===== config.mk =====
export PLATFORM = ihp-sg13g2
export DESIGN_NAME = ps2_rx_flat
export DESIGN_NICKNAME = d
export VERILOG_FILES = /design/src/rtl/ps2_pkg.sv /design/src/rtl/ps2_rx_if.sv /design/src/rtl/ps2_line_filter.sv /design/src/rtl/ps2_rx.sv /design/src/flat_wrapper.sv
export SDC_FILE = /design/constraint.sdc
export NUM_CORES = 1
export LEC_CHECK = 0
export BUFFER_PORTS_ARGS = -buffer_cell sg13g2_buf_2
export CORE_UTILIZATION = 52
export DETAILED_ROUTE_END_ITERATION = 8
export GPL_ROUTABILITY_DRIVEN = 1
export PLACE_DENSITY = 0.68
export SETUP_SLACK_MARGIN = 0.02
export SYNTH_ARGS = -nofsm -noshare
export SYNTH_HDL_FRONTEND = slang
export SYNTH_SLANG_ARGS = --single-unit

===== constraint.sdc =====
create_clock -name vga_clk -period 2.45 [get_ports vga_clk]
set_input_delay 0.3675 -clock vga_clk [delete_from_list [all_inputs] [get_ports vga_clk]]
set_output_delay 0.3675 -clock vga_clk [all_outputs]
set_load 0.02 [all_outputs]

===== src/rtl/ps2_pkg.sv =====
// ps2_pkg: shared FSM state type and PS/2 framing constants
package ps2_pkg;
    typedef enum logic [1:0] {IDLE, DATA, PARITY, STOP} ps2_state_t;
    localparam logic [7:0] PS2_BREAK_CODE = 8'hF0;
    localparam int PS2_FRAME_BITS = 11;
endpackage


===== src/rtl/ps2_rx_if.sv =====
// ps2_rx_if: PS/2 pad lines and decoded byte/strobe outputs
interface ps2_rx_if;
    logic ps2_clk;
    logic ps2_data;
    logic [7:0] scancode;
    logic flag;
    logic parity_err;
    logic frame_err;
    modport master(output ps2_clk, ps2_data, input scancode, flag, parity_err, frame_err);
    modport slave(input ps2_clk, ps2_data, output scancode, flag, parity_err, frame_err);
endinterface


===== src/rtl/ps2_line_filter.sv =====
// ps2_line_filter: synchronizer, glitch filter and falling-edge detector for one PS/2 line
module ps2_line_filter #(
    parameter int SYNC_STAGES = 2,
    parameter int FILTER_LEN  = 8
) (
    input  logic vga_clk,
    input  logic rst,
    input  logic line_in,
    output logic filt_out,
    output logic fall
);
    localparam int CW = $clog2(FILTER_LEN + 1);
    logic [SYNC_STAGES-1:0] sync_q, sync_d;
    logic [CW-1:0] cnt_q, cnt_d;
    logic filt_q, filt_d, fall_q, fall_d, diff;
    always_comb begin
        sync_d[0] = line_in;
        for (int i = 1; i < SYNC_STAGES; i++) sync_d[i] = sync_q[i-1];
        diff   = sync_q[SYNC_STAGES-1] != filt_q;
        cnt_d  = diff ? cnt_q + CW'(1) : '0;
        filt_d = filt_q;
        // the level flips only once FILTER_LEN consecutive samples disagree with it
        if (diff && cnt_d == CW'(FILTER_LEN)) begin
            filt_d = ~filt_q;
            cnt_d  = '0;
        end
        fall_d = filt_q & ~filt_d;
    end
    always_ff @(posedge vga_clk) begin
        if (rst) begin
            sync_q <= '1;
            cnt_q  <= '0;
            filt_q <= 1'b1;
            fall_q <= 1'b0;
        end else begin
            sync_q <= sync_d;
            cnt_q  <= cnt_d;
            filt_q <= filt_d;
            fall_q <= fall_d;
        end
    end
    assign filt_out = filt_q;
    assign fall     = fall_q;
endmodule


===== src/rtl/ps2_rx.sv =====
// ps2_rx: PS/2 frame receiver with scancode strobe; PS2_BREAK_FILTER_EN hides break sequences
module ps2_rx
    import ps2_pkg::*;
#(
    parameter int SYNC_STAGES    = 2,
    parameter int FILTER_LEN     = 8,
    parameter int TIMEOUT_CYCLES = 25000
) (
    input logic vga_clk,
    input logic rst,
    ps2_rx_if.slave bus
);
    localparam int TW = $clog2(TIMEOUT_CYCLES + 1);
    ps2_state_t state_q, state_d;
    logic [SYNC_STAGES-1:0] dsync_q, dsync_d;
    logic [TW-1:0] tmo_q, tmo_d;
    logic [2:0] cnt_q, cnt_d;
    logic [7:0] shift_q, shift_d, scancode_q, scancode_d;
    logic par_q, par_d, flag_q, flag_d, perr_q, perr_d, ferr_q, ferr_d;
    logic fall, filt_clk, data;
`ifdef PS2_BREAK_FILTER_EN
    logic brk_q, brk_d;
`endif
    ps2_line_filter #(.SYNC_STAGES(SYNC_STAGES), .FILTER_LEN(FILTER_LEN)) u_clk_filter (
        .vga_clk (vga_clk),
        .rst     (rst),
        .line_in (bus.ps2_clk),
        .filt_out(filt_clk),
        .fall    (fall)
    );
    always_comb begin
        dsync_d[0] = bus.ps2_data;
        for (int i = 1; i < SYNC_STAGES; i++) dsync_d[i] = dsync_q[i-1];
        data       = dsync_q[SYNC_STAGES-1];
        state_d    = state_q;
        cnt_d      = cnt_q;
        shift_d    = shift_q;
        par_d      = par_q;
        scancode_d = scancode_q;
        flag_d     = 1'b0;
        perr_d     = 1'b0;
        ferr_d     = 1'b0;
`ifdef PS2_BREAK_FILTER_EN
        brk_d      = brk_q;
`endif
        tmo_d      = (fall || state_q == IDLE) ? '0 : tmo_q + TW'(1);
        if (fall) begin
            case (state_q)
                IDLE: if (!data) begin
                    state_d = DATA;
                    cnt_d   = 3'd0;
                    par_d   = 1'b0;
                end
                DATA: begin
                    shift_d = {data, shift_q[7:1]};
                    par_d   = par_q ^ data;
                    cnt_d   = cnt_q + 3'd1;
                    state_d = cnt_q == 3'd7 ? PARITY : DATA;
                end
                PARITY: begin
                    par_d   = par_q ^ data;
                    state_d = STOP;
                end
                default: begin
                    state_d = IDLE;
                    ferr_d  = ~data;
                    perr_d  = data & ~par_q;
                    if (data && par_q) begin
                        scancode_d = shift_q;
`ifdef PS2_BREAK_FILTER_EN
                        flag_d = ~brk_q && shift_q != PS2_BREAK_CODE;
                        brk_d  = ~brk_q && shift_q == PS2_BREAK_CODE;
`else
                        flag_d = 1'b1;
`endif
                    end
                end
            endcase
        end else if (state_q != IDLE && tmo_d == TW'(TIMEOUT_CYCLES)) begin
            state_d = IDLE;
            ferr_d  = 1'b1;
            tmo_d   = '0;
        end
    end
    always_ff @(posedge vga_clk) begin
        if (rst) begin
            state_q    <= IDLE;
            dsync_q    <= '1;
            tmo_q      <= '0;
            cnt_q      <= 3'd0;
            shift_q    <= 8'h00;
            par_q      <= 1'b0;
            scancode_q <= 8'h00;
            flag_q     <= 1'b0;
            perr_q     <= 1'b0;
            ferr_q     <= 1'b0;
`ifdef PS2_BREAK_FILTER_EN
            brk_q      <= 1'b0;
`endif
        end else begin
            state_q    <= state_d;
            dsync_q    <= dsync_d;
            tmo_q      <= tmo_d;
            cnt_q      <= cnt_d;
            shift_q    <= shift_d;
            par_q      <= par_d;
            scancode_q <= scancode_d;
            flag_q     <= flag_d;
            perr_q     <= perr_d;
            ferr_q     <= ferr_d;
`ifdef PS2_BREAK_FILTER_EN
            brk_q      <= brk_d;
`endif
        end
    end
    assign bus.scancode   = scancode_q;
    assign bus.flag       = flag_q;
    assign bus.parity_err = perr_q;
    assign bus.frame_err  = ferr_q;
    logic unused_ok;
    assign unused_ok = filt_clk;
endmodule


===== src/flat_wrapper.sv =====
// flat-port wrapper written by rule: the top's interface ports become plain ports
module ps2_rx_flat import ps2_pkg::*;
#(
    parameter int SYNC_STAGES    = 2,
    parameter int FILTER_LEN     = 8,
    parameter int TIMEOUT_CYCLES = 25000
)
  (vga_clk, rst, bus_ps2_clk, bus_ps2_data, bus_scancode, bus_flag, bus_parity_err, bus_frame_err);
  ps2_rx_if bus_i ();
  input logic vga_clk;
  input logic rst;
  input wire logic [$bits(bus_i.ps2_clk)-1:0] bus_ps2_clk;
  input wire logic [$bits(bus_i.ps2_data)-1:0] bus_ps2_data;
  output wire logic [$bits(bus_i.scancode)-1:0] bus_scancode;
  output wire logic [$bits(bus_i.flag)-1:0] bus_flag;
  output wire logic [$bits(bus_i.parity_err)-1:0] bus_parity_err;
  output wire logic [$bits(bus_i.frame_err)-1:0] bus_frame_err;
  assign bus_i.ps2_clk = bus_ps2_clk;
  assign bus_i.ps2_data = bus_ps2_data;
  assign bus_scancode = bus_i.scancode;
  assign bus_flag = bus_i.flag;
  assign bus_parity_err = bus_i.parity_err;
  assign bus_frame_err = bus_i.frame_err;
  ps2_rx #(.SYNC_STAGES(SYNC_STAGES), .FILTER_LEN(FILTER_LEN), .TIMEOUT_CYCLES(TIMEOUT_CYCLES)) u_core (.vga_clk(vga_clk), .rst(rst), .bus(bus_i));
endmodule

# Word-level counts from Yosys, hierarchy flattened
# Cells that the tools add are included.
[op_classes]
n_addsub = 3
multipliers = 0
n_div = 0
magnitude_cmp = 0
n_eq_ne = 8
shift = 0
muxes = 18
n_bitwise = 9
n_reduce_logical = 18
[ops]
columns = ["op", "count"]
rows = [
  ["$mux W15", 3],
  ["$add A15 B1 Y15 const B", 1],
  ["$eq A15 B15 Y1 const B", 1],
  ["$reduce_and A3 Y1", 3],
  ["$mux W2", 4],
  ["$reduce_bool A2 Y1", 4],
  ["$mux W1", 6],
  ["$not A1 Y1", 6],
  ["$pmux W2 S3", 1],
  ["$pmux W3 S2", 1],
  ["$reduce_or A5 Y1", 1],
  ["$add A4 B1 Y4 const B", 1],
  ["$eq A4 B4 Y1 const B", 1],
  ["$mux W4", 1],
  ["$reduce_and A2 Y1", 2],
  ["$reduce_or A2 Y1", 2],
  ["$add A3 B1 Y3 const B", 1],
  ["$eq A3 B3 Y1 const B", 1],
  ["$logic_and A1 B1 Y1", 3],
  ["$mux W3", 1],
  ["$ne A3 B3 Y1 const B", 1],
  ["$reduce_or A3 Y1", 1],
  ["$and A1 B1 Y1", 2],
  ["$eq A2 B1 Y1 const B", 1],
  ["7 further kinds", 7],
]
[word_totals]
reg_bits = 50
latchBits = 0
ramBits = 0
rom_bits = 0
input_bits = 4
word_cells = 70
mem_count = 0

# Depth between registers and ports, before layout
# Gate-level depths: netlist (run 1).
[depth]
ltp_word = 7
depth_mapped = 6

# By module
# From an unflattened synthesis (run 1), not the netlist that was laid out.
[unflattened]
cells_unflattened = 252
hier_area_um2 = 4312.7
[by_module_without_submodules]
columns = ["module", "n_inst", "cells_per_inst", "area_each_um2", "seq_area_each_um2"]
rows = [
  ["ps2_rx", 1, 224, 3726.6, 2057.5],
  ["ps2_line_filter", 1, 28, 586.1, 391.9],
]

# Worst setup path after synthesis (run 1)
# Ideal clock, no wire load.
[synth_path]
kind = "reg-to-reg"
from = "register u_core.tmo_q[3]"
to = "register u_core.state_q[1]"
setup_ps = 118
arrival_time_ps = 1139
t_required_ps = 2332
slack_ps = 1193
stages_incl_launch_ff = 7
n_path_buf = 0
synth_period_minus_slack_ps = 1257
path_cell_list = "dfrbpq_1 nand4_1 nor3_2 o21ai_1 a22oi_1 nand2b_2 and3_1"
[synth_between]
elab_chain_cells = 6
[synth_rtl]
columns = ["item", "line", "rtl"]
rows = [
  ["start, declared", "ps2_rx.sv:16", "logic [TW-1:0] tmo_q, tmo_d;"],
  ["start signal, assigned", "ps2_rx.sv:103", "tmo_q <= tmo_d;"],
  ["$add A15 B1 Y15", "ps2_rx.sv:46", "tmo_d = (fall || state_q == IDLE) ? '0 : tmo_q + TW'(1);"],
  ["$mux W15", "ps2_rx.sv:46", ""],
  ["$eq A15 B15 Y1", "ps2_rx.sv:79", "end else if (state_q != IDLE && tmo_d == TW'(TIMEOUT_CYCLES)) begin"],
  ["$logic_and A1 B1 Y1", "ps2_rx.sv:79", ""],
  ["$reduce_bool A2 Y1 (no line)", "--", ""],
  ["$reduce_and A2 Y1 (no line)", "--", ""],
  ["end signal, assigned", "ps2_rx.sv:101", "state_q <= state_d;"],
  ["end, declared", "ps2_rx.sv:14", "ps2_state_t state_q, state_d;"],
]
# Every way passes these cells.
# A chain may end at the register's enable or synchronous reset.

# Final worst setup path (run 1)
# Ends and elaborated chain as after synthesis.

==> results of run 1 <==
[state kept, by name, summed over array words and instances (netlist names)]
signal	flops
u_core.bus.scancode	8
u_core.cnt_q	3
u_core.u_clk_filter.sync_q	2
u_core.tmo_q	15
u_core.dsync_q	2
u_core.u_clk_filter.cnt_q	4
u_core.bus.parity_err	1
u_core.shift_q	8
u_core.bus.frame_err	1
u_core.bus.flag	1
u_core.u_clk_filter.filt_out	1
u_core.par_q	1
u_core.u_clk_filter.fall	1
u_core.state_q	2
[layout by cell type, fill, tap and decap left out, drive strengths merged]
cell type | netlist | final
and3 | 2 | 2
or2 | 8 | 8
o21ai | 10 | 10
xor2 | 8 | 8
nor3 | 9 | 9
and2 | 1 | 1
tiehi | 1 | 50
and4 | 1 | 1
nor2 | 29 | 29
a21o | 4 | 4
or3 | 2 | 2
inv | 9 | 15
nor4 | 4 | 4
nand3 | 10 | 10
nand4 | 3 | 3
nand2 | 55 | 55
a22oi | 3 | 3
mux2 | 1 | 1
a21oi | 22 | 22
nor2b | 2 | 2
dfrbpq | 50 | 50
buf | 7 | 32
nand2b | 6 | 6
xnor2 | 8 | 8
a221oi | 2 | 2
[logic make-up after synthesis]
kind of cell / Yosys count
DFF: 50
xor gates and xnor gates: 16
muxes: 1
AOI/OAI and AO/OA: 41
other: 1
buffers and inverters: 16
and+or+nand+nor: 132
[metrics by stage]
stage / std cells / utilization / power, W / instance area (um2) / worst slack, ns
CTS: 337 / 0.631 / 0.00144 / 4980 / 0.991
finish: 337 / 0.631 / 0.00143 / 4980 / 1.01
floorplan: 306 / - / 0.00112 / 4690 / 1.19
global route: 337 / 0.631 / 0.00148 / 4980 / 0.824
detailed placement: 322 / 0.611 / 0.00113 / 4820 / 1.01
global placement: 322 / 0.611 / 0.00113 / 4820 / 1.06
[routing by layer]
layer   vias to the layer above  GRT usage  part of all wire
Metal3                       17     0.0829              0.43
Metal5                        -          0                 0
Metal1                     1003          -                 -
Metal4                        0          0             0.015
Metal2                      762      0.140              0.55
[layout make-up]
class / count / area (um2)
Clock buffer: 9 / 131
Clock inverter: 6 / 32.7
Fill cell: 428 / 2910
Inverter: 9 / 49.0
Multi-Input combinational cell: 190 / 1760
Sequential cell: 50 / 2450
Tie cell: 50 / 363
Timing Repair Buffer: 23 / 192
[where the power goes]
part / internal [W] / switching [W] / total [W]
registers: 0.00109 / 0.00000104 / 0.00110
logic: 0.00000392 / 0.0000154 / 0.0000193
clock network: 0.000143 / 0.000172 / 0.000314
[synth_stat cells (2+ instances only)]
master / n / share of area
nand2b_1: 5 / 0.010
nor4_1: 3 / 0.0075
nor2_1: 29 / 0.049
nand4_1: 3 / 0.0075
nand2_1: 55 / 0.092
a22oi_1: 3 / 0.0075
xnor2_1: 8 / 0.027
a21oi_1: 21 / 0.044
a21o_1: 4 / 0.012
a221oi_1: 2 / 0.0067
inv_1: 9 / 0.011
or2_1: 8 / 0.017
nand3_1: 10 / 0.021
o21ai_1: 10 / 0.021
xor2_1: 8 / 0.027
dfrbpq_1: 50 / 0.57
nor3_1: 8 / 0.017
and3_1: 2 / 0.0059
nor2b_1: 2 / 0.0042
buf_1: 6 / 0.010
[final timing paths]
check	end	slack (ns)	cells after the start
worst max-delay path	u_core.state_q[1]	1.01	6
worst min-delay path	u_core.u_clk_filter.sync_q[1]	0.29	1
worst max register to register	u_core.state_q[1]	1.01	6
worst min register to register	u_core.u_clk_filter.sync_q[1]	0.29	1
==> flow_summary_export.csv, run 1 <==
group,metric,value,unit
sta,hold_viol_final,0,
die,core_area,7890,um2
cts,numCtsBuffers,9,
sta,finalSetupTns,0,ns
worst_setup_path,r2r-start,"u_core.tmo_q[3]",
final_layout,diodes,0,
routing,wl_metal3,2410,um
worst_setup_path,critPathKind,"flop to flop",
logic_synthesis,synthCells,257,
die,die_height,126,um
grt,grt_pass1_vias,1737,
worst_setup_path,critPathMaxStageDelay,0.36,ns
logic_synthesis,synth_compound_area_frac,0.0942,
final_layout,drive_gt1_frac,0.0831,
logic_synthesis,yosysWarnings,1,
sta,setup_viol,0,
cts,clk_latency,0.23,ns
sta,period_share,0.587,
worst_hold_path,hold_path.class,"flop to flop",
run_status,status,"completed",
logic_synthesis,synth_comb_area_leader,"simple AND/OR/NAND/NOR gates",
sta,skew,0.00360,ns
worst_setup_path,crit_family,"simple AND/OR/NAND/NOR gates",
power,ir_worst_vdd,0.00293,V
worst_setup_path,endpoint_kind,"flop",
cts,h-tree-depth,3,
cts,clock_sinks,50,
routing,route.metal4.wl,85,um
cts,cts_tree,"built",
logic_synthesis,synth_area,4330,um2
power,p_leak,193,nW
sta,max_freq,0.696,GHz
routing,vias_per_cell,5.29,
die,dieArea,16000,um2
sta,drv_fanout,0,
logic_synthesis,synthSimpleGateAreaFrac,0.255,
worst_setup_path,path_max_fanout,7,
routing,vias,1782,
die,start_util,0.550,
worst_setup_path,cp-start-kind,"flop",
grt,overflow,0,
routing,wl_per_cell,16.5,um
die,taps,0,
placed_design,dp_hpwl,4270,um
sta,worstMarginPinSlew,0.365,ns
final_layout,fin_nets,337,
worst_setup_path,arrival,1.55,ns
sta,whs,0.289,ns
placed_design,io_buffer_count,14,
worst_setup_path,cp-startpoint,"u_core.tmo_q[3]",
sta,rsz0062_at_grt,"no",
logic_synthesis,yosys_most_used_dff,"dfrbpq_1",
cts,cts_max_path_buffers,2,
cts,cts_resized,0,
routing,drtAntennaViolNets,0,
die,row_count,23,
grt,grt_usage,0.0539,
die,die_w,126,um
cts,holdBufCountCts,0,
routing,first_pass_iters,4,
worst_hold_path,min-delay-start,"u_core.u_clk_filter.sync_q[0]",
worst_setup_path,path_cells,"nand4_1, nor3_2, o21ai_1, a22oi_1, nand2b_2, and3_1",
routing,drcViolationCount,0,
grt,grt_pass1_wl,9630,um
logic_synthesis,synth_xor_area_frac,0.0536,
sta,finalMaxSlewViolations,0,
final_layout,syn_to_final_growth,14.9,%
die,io-pin-count,15,
routing,routed_wl,5560,um
logic_synthesis,synth-seq-cells,50,
worst_setup_path,slowest_stage,"nand4_1",
worst_setup_path,worst_ep_required_time,2.56,ns
flow_run,cap_violations,0,
sta,layout_min_cycle_time,1.44,ns
worst_setup_path,worst-path-buf-inv,0,
logic_synthesis,syn_avg_cell_area,16.9,um2
routing,drt-metal2-wl,3060,um
placed_design,gp_congestion,0.453,
grt,grt_max_degree,9,
logic_synthesis,synth_mux_area_frac,0.00419,
grt,antenna_found_initial,0,
cts,clk_pin_slew_worst_paths,0.05,ns
cts,cts_setup_buffers,0,
logic_synthesis,seq_area_frac_synth,0.565,
sta,slew_headroom,0.854,
logic_synthesis,yosysUniqueCellTypes,31,
power,pwr_density_cell,287,nW/um2
cts,clockRootBuffer,"buf_4",
routing,drt_iter0_markers,63,
No activity file was read; power rests on OpenSTA's default activity.
==> inputs of run 2 (changes only) <==
==> constraint.sdc (replaced) <==
create_clock -name vga_clk -period 1.4 [get_ports vga_clk]
set_input_delay 0.21 -clock vga_clk [delete_from_list [all_inputs] [get_ports vga_clk]]
set_output_delay 0.21 -clock vga_clk [all_outputs]
set_load 0.02 [all_outputs]
==> run 2 against run 1 <==
Utilization up 0.28 points. Register-to-register slack worse by 0.89 ns. Total power up 76%. Combinational power up 73%. Global-route usage up 0.13 points. Critical path depth up 1. Clock power up 80%.
==> flow_summary_export.csv, run 2 (synthesized netlist as in run 1, its figures left out) <==
group,metric,value,unit
run_status,status,"completed",
final_layout,syn_to_final_growth,15.4,%
final_layout,drive_gt1_frac,0.0824,
power,p_total,0.00252,W
cts,clock_sinks,50,
placed_design,dp_slack,0.132,ns
die,taps,0,
worst_hold_path,hold-path-endpoint,"u_core.u_clk_filter.sync_q[0]",
routing,first_pass_iters,4,
final_layout,fin_nets,340,
cts,clk_latency,0.24,ns
cts,h-tree-depth,3,
cts,numCtsBuffers,9,
cts,clockRootBuffer,"buf_4",
cts,cts_resized,0,
routing,drcViolationCount,0,
final_layout,multi_input_area,1760,um2
die,core_area,7890,um2
sta,period_share,0.915,
cts,clk_pin_slew_worst_paths,0.05,ns
final_layout,diodes,0,
sta,rsz0062_at_grt,"no",
grt,grt_max_degree,9,
worst_hold_path,min-delay-start,"bus_ps2_clk",
cts,cts_setup_buffers,0,
routing,vias_per_cell,5.16,
routing,drt_iter0_markers,82,
worst_setup_path,critPathKind,"flop to flop",
routing,drtAntennaViolNets,0,
die,row_count,23,
routing,drt-metal2-wl,3150,um
routing,route.metal4.wl,31,um
cts,holdBufCountCts,0,
final_layout,largest_reg_flops,15,
worst_setup_path,r2r_setup_slack,0.12,ns
die,dieArea,16000,um2
final_layout,fill_cells,426,
grt,grt_usage,0.0552,
placed_design,dp_hpwl,4290,um
die,start_util,0.550,
power,p_leak,192,nW
final_layout,seq_area,2450,um2
sta,hold_viol_final,0,
sta,max_freq,0.781,GHz
die,die_w,126,um
worst_setup_path,critPathMaxStageDelay,0.25,ns
grt,grt_pass1_vias,1818,
final_layout,final_cells,340,
worst_setup_path,path_max_fanout,7,
die,io-pin-count,15,
cts,cts_tree,"built",
final_layout,layout_common_cells,"nand2_1 (55), dfrbpq_1 (50), tiehi (50)",
worst_hold_path,holdPathStages,2,
sta,setup_ws,0.119,ns
worst_hold_path,hold_path.class,"primary input to flop",
worst_setup_path,endpoint_kind,"flop",
worst_setup_path,slowest_stage,"dfrbpq_1",
worst_setup_path,r2r-start,"u_core.tmo_q[3]",
sta,drv_fanout,0,
worst_setup_path,r2r-end,"u_core.tmo_q[3]",
sta,worstMarginPinSlew,0.306,ns
worst_setup_path,path_cells,"nand4_1, buf_1, nor2b_1, nor3_1, or3_1, o21ai_1, nor2_1",
sta,slew_headroom,0.878,
grt,antenna_found_initial,0,
worst_setup_path,cp-start-kind,"flop",
placed_design,gp_congestion,0.453,
final_layout,regMostFlops,"u_core.tmo_q",
routing,vias,1755,
routing,wl_per_cell,16.7,um
placed_design,dp_cells,325,
worst_setup_path,arrival,1.40,ns
flow_run,cap_violations,0,
sta,finalSetupTns,0,ns
sta,finalMaxSlewViolations,0,
placed_design,io_buffer_count,14,
grt,grt_pass1_wl,9840,um
grt,overflow,0,
sta,setup_viol,0,
worst_setup_path,r2r_cells,7,
sta,skew,0.00530,ns
cts,cts_max_path_buffers,2,
routing,routed_wl,5690,um
die,die_height,126,um
power,ir_worst_vdd,0.00399,V
sta,whs,0.137,ns
sta,layout_min_cycle_time,1.28,ns
power,pwr_density_cell,503,nW/um2
worst_setup_path,worst_ep_required_time,1.52,ns
final_layout,layout_commonest_cell,"nand2_1",
routing,wl_metal3,2510,um
## run 2: cell types whose count changed in the layout (fill, tap and decap cells not counted), sizes merged
cell / change
buf: +3
## run 2: layout make-up
type / count / share of cell area
clock buffer: 9 / 0.0261
clock inverter: 6 / 0.00653
inverter: 9 / 0.00980
multi-input combinational: 190 / 0.352
sequential: 50 / 0.490
tie: 50 / 0.0726
timing repair buffer: 26 / 0.0428
## run 2: critical path: cells and delay by family (launching register included)
kind                   cells  cell delay [ns]
and+or+nand+nor            5             0.65
AOI/OAI and AO/OA          1             0.11
buffers and inverters      1             0.16
DFF                        1             0.25
## run 2: worst max path at each step
stage / startpoint / end / cells past startpoint
final: u_core.tmo_q[3] / u_core.tmo_q[3] / 7
after global routing: u_core.tmo_q[3] / u_core.tmo_q[3] / 7
after CTS: u_core.tmo_q[3] / u_core.tmo_q[3] / 7
after detailed placement: u_core.tmo_q[3] / u_core.tmo_q[3] / 7
after global placement: u_core.tmo_q[3] / u_core.tmo_q[3] / 7
after floorplan: u_core.tmo_q[3] / u_core.state_q[1] / 6
## run 2: where the power goes
part / switching (W) / total (W) / internal, W
sequential: 0.00000211 / 0.00192 / 0.00192
combinational: 0.0000269 / 0.0000334 / 0.00000644
clock: 0.000315 / 0.000565 / 0.000250
total: 0.000344 / 0.00252 / 0.00217
## run 2: metal layers
metal	vias to the layer above	part of all wire	global-route usage
Metal2	738	0.55	0.141
Metal3	10	0.44	0.0865
Metal4	0	0.0054	0
Metal5	-	0	0
Metal1	1007	-	-
## run 2: metrics by stage
step | utilization | instance area, um2
2_1_floorplan | - | 4690
3_3_place_gp | 0.613 | 4840
3_5_place_dp | 0.613 | 4840
4_1_cts | 0.634 | 5000
5_1_grt | 0.634 | 5000
6_report | 0.634 | 5000
==> inputs of run 3 (changes only) <==
--- a/config.mk
+++ b/config.mk
@@ -7,6 +7,7 @@
 export LEC_CHECK = 0
 export BUFFER_PORTS_ARGS = -buffer_cell sg13g2_buf_2
 export CORE_UTILIZATION = 52
+export CTS_BUF_LIST = sg13g2_buf_8
 export DETAILED_ROUTE_END_ITERATION = 8
 export GPL_ROUTABILITY_DRIVEN = 1
 export PLACE_DENSITY = 0.68
==> run 3 against run 2 <==
Clock skew decreased by 0.0028 ns. Final cell count unchanged. Sequential power is essentially flat. Non-clock buffer count did not move. First-iteration DRC count down 23%. Combinational power hardly changed. Utilization is 1.0 points higher. Register-to-register slack about the same. Hold slack improved by 0.064 ns. Via count rose by 0.91%. Critical path type unchanged. Largest cell class unchanged.
==> flow_summary_export.csv, run 3 (synthesized netlist as in run 1, its figures left out) <==
group,metric,value,unit
final_layout,drive_gt1_frac,0.0824,
grt,overflow,0,
final_layout,regMostFlops,"u_core.tmo_q",
die,start_util,0.550,
final_layout,stdcell_area,5080,um2
cts,clk_pin_slew_worst_paths,0.03,ns
sta,hold_viol_final,0,
die,io-pin-count,15,
routing,vias_per_cell,5.21,
sta,finalSetupTns,0,ns
grt,grt_usage,0.0540,
final_layout,fin_nets,340,
placed_design,io_buffer_count,14,
die,row_count,23,
power,p_int,0.00242,W
final_layout,diodes,0,
run_status,status,"completed",
power,ir_worst_vdd,0.00402,V
final_layout,largest_reg_flops,15,
power,p_sw,0.000376,W
power,combPwrFrac,0.012,
power,pwr_density_cell,550,nW/um2
routing,vias,1771,
placed_design,dp_hpwl,4290,um
sta,worstMarginPinSlew,0.306,ns
worst_setup_path,path_max_fanout,7,
routing,first_pass_iters,4,
placed_design,gp_congestion,0.453,
cts,clock_sinks,50,
cts,clk_latency,0.17,ns
power,p_leak,192,nW
placed_design,place_area,4840,um2
cts,cts_setup_buffers,0,
routing,wl_per_cell,16.6,um
die,die_w,126,um
worst_setup_path,critPathKind,"flop to flop",
worst_setup_path,arrival,1.32,ns
grt,grt_pass1_vias,1819,
cts,cts_resized,0,
sta,rsz0062_at_grt,"no",
cts,cts_tree,"built",
routing,routed_wl,5650,um
final_layout,syn_to_final_growth,17.2,%
grt,grt_max_degree,9,
grt,antenna_found_initial,0,
final_layout,layout_commonest_cell,"nand2_1",
cts,cts_max_path_buffers,2,
flow_run,cap_violations,0,
die,core_area,7890,um2
sta,finalMaxSlewViolations,0,
cts,clockRootBuffer,"buf_8",
sta,slew_headroom,0.878,
sta,period_share,0.909,
routing,drtAntennaViolNets,0,
sta,max_freq,0.785,GHz
routing,drt_iter0_markers,63,
power,p_sw_frac,0.135,
power,clkPwrFrac,0.298,
sta,setup_viol,0,
cts,h-tree-depth,3,
worst_setup_path,endpoint_kind,"flop",
sta,skew,0.00248,ns
power,pwr-share-seq,0.690,
cts,numCtsBuffers,9,
cts,holdBufCountCts,0,
sta,drv_fanout,0,
grt,grt_pass1_wl,9740,um
routing,drcViolationCount,0,
sta,layout_min_cycle_time,1.27,ns
die,taps,0,
die,die_height,126,um
die,dieArea,16000,um2
final_layout,layout_common_cells,"nand2_1 (55), dfrbpq_1 (50), tiehi (50)",
worst_hold_path,hold_path.class,"primary input to flop",
worst_setup_path,cp-start-kind,"flop",
worst_setup_path,worst_ep_required_time,1.45,ns
## run 3: cell types whose count changed in the layout (fill, tap and decap cells not counted)
cell / before / now
buf_4: 9 / 0
buf_8: 0 / 9
## run 3: worst paths after layout
| check | from | to | slack [ns] | cells after the start |
|---|---|---|---|---|
| hold / removal | bus_ps2_clk | u_core.u_clk_filter.sync_q[0] | 0.20 | 2 |
| setup reg to reg | u_core.tmo_q[3] | u_core.tmo_q[3] | 0.13 | 7 |
| setup / recovery | u_core.tmo_q[3] | u_core.tmo_q[3] | 0.13 | 7 |
| hold reg to reg | u_core.dsync_q[0] | u_core.dsync_q[1] | 0.28 | 1 |
## run 3: worst max-delay path, cell delays in order, from the launching register on
cell and delay, ns:
dfrbpq_1 0.24, nand4_1 0.13, buf_1 0.15, nor2b_1 0.11, nor3_1 0.18, or3_1 0.14, o21ai_1 0.11, nor2_1 0.09
## run 3: final cells by class
cell class / instances / area [um2]
clock inverter: 6 / 32.7
clock buffer: 9 / 212
fill: 411 / 2810
inverter: 9 / 49.0
tie: 50 / 363
multi-input combinational: 190 / 1760
timing repair buffer: 26 / 214
sequential: 50 / 2450
## run 3: power by group through the flow
stage | Combinational [W] | Sequential, W | Clock, W
floorplan | 0.0000247 | 0.00194 | 0
global placement | 0.0000315 | 0.00194 | 0
detailed placement | 0.0000315 | 0.00194 | 0
CTS | 0.0000315 | 0.00193 | 0.000863
global route | 0.0000390 | 0.00192 | 0.000920
finish | 0.0000332 | 0.00193 | 0.000833
## run 3: metal layers
metal	GRT usage	wire length [um]	up-vias
Metal5	0	0	-
Metal4	0	25	0
Metal3	0.0896	2520	10
Metal2	0.131	3110	751
Metal1	-	-	1010
## run 3: stage by stage
stage	hold WS [ns]	total power, W	util	worst slack [ns]	cells
final	0.202	0.00279	0.644	0.127	340
after global routing	0.195	0.00288	0.644	0.0498	340
after floorplan	0.266	0.00197	-	0.143	306
after CTS	0.192	0.00282	0.644	0.117	340
after global placement	0.268	0.00198	0.613	0.189	325
after detailed placement	0.271	0.00198	0.613	0.132	325
